**src/rtl/mem_arbiter.sv**
```systemverilog
// mem_arbiter
//   Two-client arbiter (I-cache, D-cache) onto one shared block-wide memory
//   port. Only one transaction is outstanding; the address, write data and
//   direction are registered at grant and held stable until mem_ready.
//
// Ports:
//   clk, proc_reset_n        system clock (rising edge), async active-low reset
//   i_read, i_addr           I-cache block read request, held until i_ready
//   i_rdata, i_ready         I-cache read data (ungated), one-cycle completion
//   d_read, d_write          D-cache allocate / writeback requests
//   d_addr, d_wdata          D-cache block address and writeback data
//   d_rdata, d_ready         D-cache read data (ungated), one-cycle completion
//   mem_read, mem_write      registered memory strobes
//   mem_addr, mem_wdata      registered memory address / write data
//   mem_rdata, mem_ready     memory read data and completion
module mem_arbiter #(
    parameter int unsigned ADDR_W = 28,
    parameter int unsigned DATA_W = 128,
    parameter bit          RR_EN  = 1'b1
) (
    input  logic              clk,
    input  logic              proc_reset_n,
    input  logic              i_read,
    input  logic [ADDR_W-1:0] i_addr,
    output logic [DATA_W-1:0] i_rdata,
    output logic              i_ready,
    input  logic              d_read,
    input  logic              d_write,
    input  logic [ADDR_W-1:0] d_addr,
    input  logic [DATA_W-1:0] d_wdata,
    output logic [DATA_W-1:0] d_rdata,
    output logic              d_ready,
    output logic              mem_read,
    output logic              mem_write,
    output logic [ADDR_W-1:0] mem_addr,
    output logic [DATA_W-1:0] mem_wdata,
    input  logic [DATA_W-1:0] mem_rdata,
    input  logic              mem_ready
);

    typedef enum logic [1:0] {
        IDLE,
        BUSY_I,
        BUSY_D
    } state_t;

    state_t r_state;
    logic   r_last_d;   // 1 = D was granted last, 0 = I

    logic w_i_req;
    logic w_d_req;
    logic w_grant_d;
    logic w_grant_i;

    assign w_i_req = i_read;
    assign w_d_req = d_read | d_write;

    // D wins on contention unless round-robin is on and D was served last.
    assign w_grant_d = w_d_req && (!w_i_req || !RR_EN || !r_last_d);
    assign w_grant_i = w_i_req && !w_grant_d;

    // Completion is combinational with mem_ready and gated by ownership,
    // so mem_ready while IDLE never reaches a client.
    assign i_ready = (r_state == BUSY_I) && mem_ready;
    assign d_ready = (r_state == BUSY_D) && mem_ready;

    assign i_rdata = mem_rdata;
    assign d_rdata = mem_rdata;

    always_ff @(posedge clk or negedge proc_reset_n) begin
        if (!proc_reset_n) begin
            r_state   <= IDLE;
            r_last_d  <= 1'b0;
            mem_read  <= 1'b0;
            mem_write <= 1'b0;
            mem_addr  <= '0;
            mem_wdata <= '0;
        end else begin
            case (r_state)
                IDLE: begin
                    if (w_grant_d) begin
                        r_state   <= BUSY_D;
                        r_last_d  <= 1'b1;
                        mem_addr  <= d_addr;
                        // A writeback takes precedence if both strobes are up.
                        mem_write <= d_write;
                        mem_read  <= !d_write;
                        if (d_write) begin
                            mem_wdata <= d_wdata;
                        end
                    end else if (w_grant_i) begin
                        r_state   <= BUSY_I;
                        r_last_d  <= 1'b0;
                        mem_addr  <= i_addr;
                        mem_read  <= 1'b1;
                        mem_write <= 1'b0;
                    end
                end
                BUSY_I, BUSY_D: begin
                    // Runs to completion even if the owner drops its request.
                    if (mem_ready) begin
                        r_state   <= IDLE;
                        mem_read  <= 1'b0;
                        mem_write <= 1'b0;
                    end
                end
                default: begin
                    r_state <= IDLE;
                end
            endcase
        end
    end

endmodule

```
**config.mk**
```make
export PLATFORM = asap7
export DESIGN_NAME = mem_arbiter
export DESIGN_NICKNAME = d
export VERILOG_FILES = /design/src/rtl/mem_arbiter.sv
export SDC_FILE = /design/constraint.sdc
export NUM_CORES = 1
export LEC_CHECK = 0
export ABC_AREA = 1
export BUFFER_PORTS_ARGS = -buffer_cell BUFx2_ASAP7_75t_R
export CAP_MARGIN = 20
export CELL_PAD_IN_SITES_DETAIL_PLACEMENT = 1
export CELL_PAD_IN_SITES_GLOBAL_PLACEMENT = 2
export CORE_ASPECT_RATIO = 0.7
export CORE_MARGIN = 1
export CORE_UTILIZATION = 24
export CORNER = TC
export DETAILED_ROUTE_END_ITERATION = 8
export GPL_TIMING_DRIVEN = 0
export PLACE_DENSITY_LB_ADDON = 0.1
export SYNTH_ARGS = -nofsm -noshare
export SYNTH_HDL_FRONTEND = slang
export SYNTH_SLANG_ARGS = --single-unit
```
**constraint.sdc**
```tcl
# times in ps, capacitances in fF
create_clock -name clk -period 306 [get_ports clk]
set_input_delay 61.2 -clock clk [delete_from_list [all_inputs] [get_ports clk]]
set_output_delay 61.2 -clock clk [all_outputs]
set_load 5 [all_outputs]
```
==> results.ini, run 1 <==
[clock_tree]
cts-root-buf = BUFx8
ctsHtreeMaxLevel = 4
worstSkewPairLatency_ps = 80
numCtsBuffers = 17
clk_pin_slew_worst_paths_ps = 14
cts_buffer_depth = 2
clock_sinks = 161
cts_tree = done

[timing]
setup_slack_ps = 13.0
slew_headroom_pct = 56.5
fin_setup_tns_ps = 0
tightestPinTransition_ps = 139
whs_ps = 4.83
min_period_over_period_pct = 95.7
rsz0062_at_grt = false
post-route-min-period_ps = 293
finalSetupViolCount = 0
fin_skew_ps = 6.64
finalMaxSlewViolations = 0
timing_hold_violations_final = 0
fmax_mhz = 3410

[power_and_ir_drop]
leakage_nw = 153
pwr-share-seq_pct = 29.8
p_sw_mw = 2.03
clkPwrFrac_pct = 17.5
switching_share_pct = 47.1
p_comb_share_pct = 52.7
p_int_mw = 2.28
vdd_drop_max_v = 0.00533
power_density_nw_per_um2 = 20400
power_mw = 4.32

[global_route]
grt_max_degree = 62
grt_pass1_vias = 12300
grt_util_all_layers_pct = 8.90
grt_overflow = 0
grt_pass1_wl_microns = 7290

[cells_and_area]
layout.nets = 2308
syn2layout_area_growth_pct = 54.8
n_antenna_cell = 0
final_cells = 2186
drive_above_1_share_pct = 53.7
post-route-util_pct = 37.7
design_area_sq_um = 212

[synthesis]
syn_avg_cell_area_sq_um = 0.127
syn_area_sq_um = 137
yosys_warnings = 1
seq_area_frac_synth_pct = 44.6
synth.distinct_cells = 19
netlist_top_cells_area = DFFASRHQNx1, OAI21x1, BUFx2
yosysTopAreaCell = DFFASRHQNx1
ys_seq_elements = 161
synth_top_area_share_pct = 44.6
synthCells = 1074

[detailed_routing]
wl_m4_microns = 569
avgRoutedWirePerCell_microns = 2.31
vias = 12300
dr.pass1.iters = 4
drc = 0
wl_m2_microns = 1780
ant_nets = 0
drt_iter0_markers = 146
wl_m3_microns = 2000
routed_wl_microns = 5060
viasPerCell = 5.63

[place]
dp.final_hpwl_microns = 4260
placed_cells = 2024
place.port_buffers = 605
gp_congestion = 0.578
post-place-ws_ps = 17.9
dpl_cell_area_sq_um = 194

[flow_run]
drv_cap = 0

[critical_path]
path_buf_inv = 1
crit_family = flip-flops
regToRegEndpoint = mem_wdata[79]$_DFFE_PN0P_
arrival_ps = 232
worstPathMaxFanout = 4
worst_ep_required_time_ps = 245
r2r_start = r_state[1]$_DFFE_PN0P_
r2r_cells = 6
worstSetupEndpointType = output port
cpPeakStageDelay_ps = 76
critPathKind = flip-flop to output port
crit_chain = NAND2x1 > NOR2x1 > BUFx2
cp_slowest_cell = DFFASRHQNx1
critPathLaunchType = flip-flop
reg2reg_slack_ps = 18

[floorplan]
die_w_microns = 30.5
fp-row-count = 73
dieArea_sq_um = 671
die_h_microns = 22.0
core_area_sq_um = 562
initial_utilization_pct = 24.4
io_pins = 734

[worst_hold_path]
whs_path_depth = 3
min_to = mem_wdata[111]$_DFFE_PN0P_
hp-class = input pin to flip-flop
min-delay-start = d_wdata[111]

[run_status]
status = finished, final reports clean

worst max path at each step:
stage / start / endpoint / slack, ps / cells past startpoint
2_1_floorplan: r_state[1]$_DFFE_PN0P_ / mem_wdata[115]$_DFFE_PN0P_ / 66 / 5
5_1_grt: r_state[1]$_DFFE_PN0P_ / mem_wdata[73]$_DFFE_PN0P_ / 1 / 6
4_1_cts: r_state[1]$_DFFE_PN0P_ / i_ready / 4 / 3
6_report: r_state[1]$_DFFE_PN0P_ / i_ready / 13 / 3
3_3_place_gp: proc_reset_n / mem_addr[20]$_DFFE_PN0P_ / -95 / 1
3_5_place_dp: r_state[1]$_DFFE_PN0P_ / mem_read$_DFFE_PN0P_ / 18 / 5
final cells by class:
cell class,count,area (sq um)
clock buffers,20,5.89
fillers,3820,350
clock inverters,12,2.22
well taps,183,5.34
repair buffers,737,54.5
flip-flops and latches,161,61.0
tie cells,161,7.04
multi-input cells,418,44.5
plain buffers,302,22.9
inverters,192,8.41
registers in the layout (all words and copies together), names as in the netlist:
register and flops:
r_last_d 1, mem_wdata 128, mem_write 1, mem_read 1, r_state 2, mem_addr 28
per-layer routing:
metal / up-vias / share of wire (%) / track usage [%]
M4: 614 / 11 / 5.22
M2: 6118 / 35 / 18.0
M1: 4633 / - / -
M3: 949 / 40 / 15.0
M6: 0 / 0 / 0
M5: 0 / 14 / 6.44
M7: - / 0 / 0
cell families after synthesis:
logic type	synth area share, %
compound gates	16.5
other cells	0.0320
xor+xnor	0.117
flops	44.6
buf+inv	22.8
simple gates	15.9
power groups by stage:
| stage | Sequential [mW] | Combinational [mW] | Clock [mW] |
|---|---|---|---|
| floorplan | 1.28 | 1.62 | 0 |
| global placement | 1.31 | 2.27 | 0 |
| detailed placement | 1.31 | 2.28 | 0 |
| CTS | 1.29 | 2.32 | 0.770 |
| global route | 1.31 | 2.40 | 0.792 |
| finish | 1.29 | 2.28 | 0.755 |
worst reg2reg max path, stage by stage, from the launching register on:
cell	delay [ps]
DFFASRHQNx1	76
BUFx3	31
NAND2x2	21
NOR2x2	26
BUFx2	45
BUFx3	47
OAI21x1	20
cells in the final DEF (no fill, tap or decap), drive strengths merged, types with 2 or more instances in the layout:
cell       Yosys  routed
BUF          302    1059
INV          192     200
OAI21        189     189
NAND2        187     187
DFFASRHQN    161     161
TIEHI          1     161
NOR3          29      29
NOR2           7       7
CKINVDC        0       4
AOI21          2       2
synthesized netlist by cell type:
library cell and number:
BUFx2 268, INVx1 191, OAI21x1 189, NAND2x1 186, DFFASRHQNx1 161, NOR3x1 29
BUFx3 24, BUFx4f 9, NOR2x1 6, AOI21x1 2, AND2x2 1, AO22x1 1
BUFx6f 1, INVx2 1, NAND2x2 1, NOR2x2 1, OAI22x1 1, TIEHIx1 1
XNOR2x2 1
timing repair:
action,4_1_cts,5_1_grt
pin swaps,0,1
setup buffers,2,0
resized for setup,0,1
hold endpoints to repair,163,6
hold buffers,122,6
endpoints found under the setup margin,2,3
(Power assumes the default switching activity.)
==> run 2, diff against run 1 <==
--- a/config.mk
+++ b/config.mk
@@ -5,14 +5,13 @@
 export SDC_FILE = /design/constraint.sdc
 export NUM_CORES = 1
 export LEC_CHECK = 0
-export ABC_AREA = 1
 export BUFFER_PORTS_ARGS = -buffer_cell BUFx2_ASAP7_75t_R
 export CAP_MARGIN = 20
 export CELL_PAD_IN_SITES_DETAIL_PLACEMENT = 1
 export CELL_PAD_IN_SITES_GLOBAL_PLACEMENT = 2
 export CORE_ASPECT_RATIO = 0.7
 export CORE_MARGIN = 1
-export CORE_UTILIZATION = 24
+export CORE_UTILIZATION = 23
 export CORNER = TC
 export DETAILED_ROUTE_END_ITERATION = 8
 export GPL_TIMING_DRIVEN = 0
==> run 2 against run 1 <==
Compared with the run above:
- clock power fell by 2%
- final cell count fell by 3.4%
- global-route usage rose by 0.39 points
- combinational power rose by 5%
- die area fell by 3.4%
- first-iteration DRC count rose by 32%
- critical endpoint unchanged
==> results.ini, run 2 <==
[run_status]
status = finished, final reports clean

[power_and_ir_drop]
leakage_nw = 150  ; -1.8%
vdd_drop_max_v = 0.00585  ; +9.7%
power_density_nw_per_um2 = 21400  ; +4.8%
p_comb_share_pct = 55.8  ; +3.1 points
switching_share_pct = 41.9  ; -5.2 points
pwr-share-seq_pct = 27.0  ; -2.8 points
p_sw_mw = 1.79  ; -12%
clkPwrFrac_pct = 17.2  ; -0.3 points
p_int_mw = 2.48  ; +8.7%

[synthesis]
yosys_warnings = 1  ; unchanged
synthCells = 1017  ; -5.3%
synthArstFlopShare_pct = 100  ; unchanged
synth_top_area_share_pct = 48.3  ; +3.7 points
seq_area_frac_synth_pct = 48.3  ; +3.7 points
synthMostInstantiatedCell = BUFx2
synth.distinct_cells = 20  ; +1
yosysTopAreaCell = DFFASRHQNx1
ys_seq_elements = 161  ; unchanged
synth.cells.most_frequent = BUFx2, INVx1, DFFASRHQNx1
syn_area_sq_um = 126  ; -7.7%
netlist_top_cells_area = DFFASRHQNx1, BUFx2, AO21x1
synth_flop_cell = DFFASRHQNx1
syn_avg_cell_area_sq_um = 0.124  ; -2.5%

[cells_and_area]
post-route-util_pct = 36.8  ; -0.89 points
n_antenna_cell = 0  ; unchanged
largest_register_ffs = 128  ; unchanged
top_regs = mem_wdata: 128 flops, mem_addr: 28 flops, r_state: 2 flops
layout_commonest_cell = BUFx2
layout.nets = 2236  ; -3.1%
drive_above_1_share_pct = 64.7  ; +11 points
final_cell_mix = BUFx2, INVx1, DFFASRHQNx1, TIEHIx1, AO21x1
top_register = mem_wdata
syn2layout_area_growth_pct = 58.4

[critical_path]
critPathKind = flip-flop to output port
worstPathMaxFanout = 8  ; +4
cpPeakStageDelay_ps = 60  ; -16 ps
cp_slowest_cell = DFFASRHQNx1
crit_chain = BUFx6f > INVx1 > AND3x1 > BUFx2
worstSetupEndpointType = output port
arrival_ps = 226  ; -5 ps
critPathLaunchType = flip-flop
worst_ep_required_time_ps = 245  ; about the same

[flow_run]
drv_cap = 0  ; unchanged

[clock_tree]
worstSkewPairLatency_ps = 79  ; about the same
cts-root-buf = BUFx8
cts_tree = done
cts_buffer_depth = 2  ; unchanged
clk_pin_slew_worst_paths_ps = 17  ; +3 ps
clock_sinks = 161  ; unchanged
ctsHtreeMaxLevel = 4  ; unchanged
numCtsBuffers = 17  ; unchanged
ctsResizeCount = 0  ; unchanged

[detailed_routing]
viasPerCell = 5.72  ; +1.6%
drt_iter0_markers = 192  ; +32%
dr.pass1.iters = 3  ; -1
vias = 12100  ; -1.8%
routed_wl_microns = 5170  ; +2.2%
ant_nets = 0  ; unchanged
avgRoutedWirePerCell_microns = 2.45  ; +5.8%
drc = 0  ; unchanged

[timing]
rsz0062_at_grt = false
tightestPinTransition_ps = 158  ; +19.2 ps
timing_hold_violations_final = 0  ; unchanged
setup_slack_ps = 18.3  ; +5.29 ps
finalMaxSlewViolations = 0  ; unchanged
whs_ps = 2.84  ; -1.99 ps
finalSetupViolCount = 0  ; unchanged
min_period_over_period_pct = 94.0  ; -1.7 points
slew_headroom_pct = 50.5  ; -6.0 points
fin_skew_ps = 6.33  ; -0.311 ps
fmax_mhz = 3480  ; +1.8%
post-route-min-period_ps = 288  ; -5.29 ps

[global_route]
grt_pass1_wl_microns = 7240  ; -0.58%
grt_max_degree = 61  ; -1.6%
grt_pass1_vias = 12100  ; -1.3%
grt_util_all_layers_pct = 9.30  ; +0.39 points
grt_overflow = 0  ; unchanged

[floorplan]
core_area_sq_um = 544  ; -3.2%
die_h_microns = 21.6  ; -1.7%
dieArea_sq_um = 649  ; -3.4%
initial_utilization_pct = 23.2  ; -1.1 points
io_pins = 734  ; unchanged
fp-row-count = 72  ; -1.4%
die_w_microns = 30.0  ; -1.7%

[place]
dp.final_hpwl_microns = 4350  ; +2.0%
place.port_buffers = 605  ; unchanged
gp_congestion = 0.579  ; +0.29%
post-place-ws_ps = 29.0  ; +11.1 ps

[worst_hold_path]
hp-class = input pin to asynchronous set/reset pin

==> run 2: cell count changes in the layout (fill, tap and decap cells not counted), moves of 3 or more <==
cell and change:
INVx1 -29, OA21x2 +31, OA211x2 +29, AO21x1 +157
BUFx2 -4, NAND2x1 -156, AND3x1 +4, NOR2x1 -3
AND2x2 +128, NOR3x1 -29, BUFx4f -7, OAI21x1 -187
==> run 2: what timing repair did <==
action | in CTS | in global routing
endpoints found under the hold margin | 122 | 0
setup buffers | 1 | 0
hold buffers | 114 | 0
setup endpoints to repair | 1 | 0
==> run 2: final timing paths <==
kind | from | endpoint | slack (ps) | cells past startpoint
setup / recovery | r_state[0]$_DFFE_PN0P_ | i_ready | 18 | 4
hold / removal | proc_reset_n | mem_wdata[49]$_DFFE_PN0P_ | 3 | 2
setup reg to reg | r_state[1]$_DFFE_PN0P_ | mem_wdata[24]$_DFFE_PN0P_ | 31 | 7
hold reg to reg | mem_addr[17]$_DFFE_PN0P_ | mem_addr[17]$_DFFE_PN0P_ | 70 | 2
max in group asynchronous | proc_reset_n | mem_read$_DFFE_PN0P_ | 120 | 4
min in group clk | d_wdata[16] | mem_wdata[16]$_DFFE_PN0P_ | 5 | 2
==> run 2: area by class of cell <==
class,instances,area [sq um]
fill,3715,344
inverter,163,7.14
clock buffer,18,5.38
tie,161,7.04
sequential,161,61.0
timing repair buffer,722,53.4
buffer,303,22.6
multi-input combinational,389,35.5
tap,181,5.28
clock inverter,14,2.74
==> run 2: cells by family after synthesis <==
logic type,synth area share (%)
AO/OA/AOI/OAI,16.2
XOR/XNOR,0.127
other,0.0346
buffers and inverters,23.5
AND/OR/NAND/NOR,11.8
flip-flops,48.3
==> run 2: metrics by stage <==
stage	cells	total power, mW	cell area [sq um]	TNS, ps
6_report	2112	4.28	200	0
3_5_place_dp	1965	3.55	184	0
3_3_place_gp	1963	3.54	183	-10703
5_1_grt	2112	4.45	200	0
2_1_floorplan	1177	2.90	133	0
4_1_cts	2112	4.33	200	0
==> run 2: power by group through the flow <==
stage / Sequential [mW] / Clock, mW / Combinational, mW
after floorplan: 1.16 / 0 / 1.74
after global placement: 1.17 / 0 / 2.37
after detailed placement: 1.17 / 0 / 2.38
after CTS: 1.16 / 0.752 / 2.42
after global routing: 1.17 / 0.772 / 2.51
final: 1.15 / 0.737 / 2.39
==> run 2: worst max-delay path, delay by kind of cell, from the launching register on <==
| family | cells | cell delay, ps |
|---|---|---|
| buffers and inverters | 3 | 63 |
| DFF | 1 | 60 |
| and+or+nand+nor | 1 | 23 |
==> run 2: metal layers <==
layer	GRT usage [%]	wire [microns]
M7	0	0
M6	0	0
M5	5.41	639
M4	6.57	715
M3	16.2	2050
M2	18.3	1770
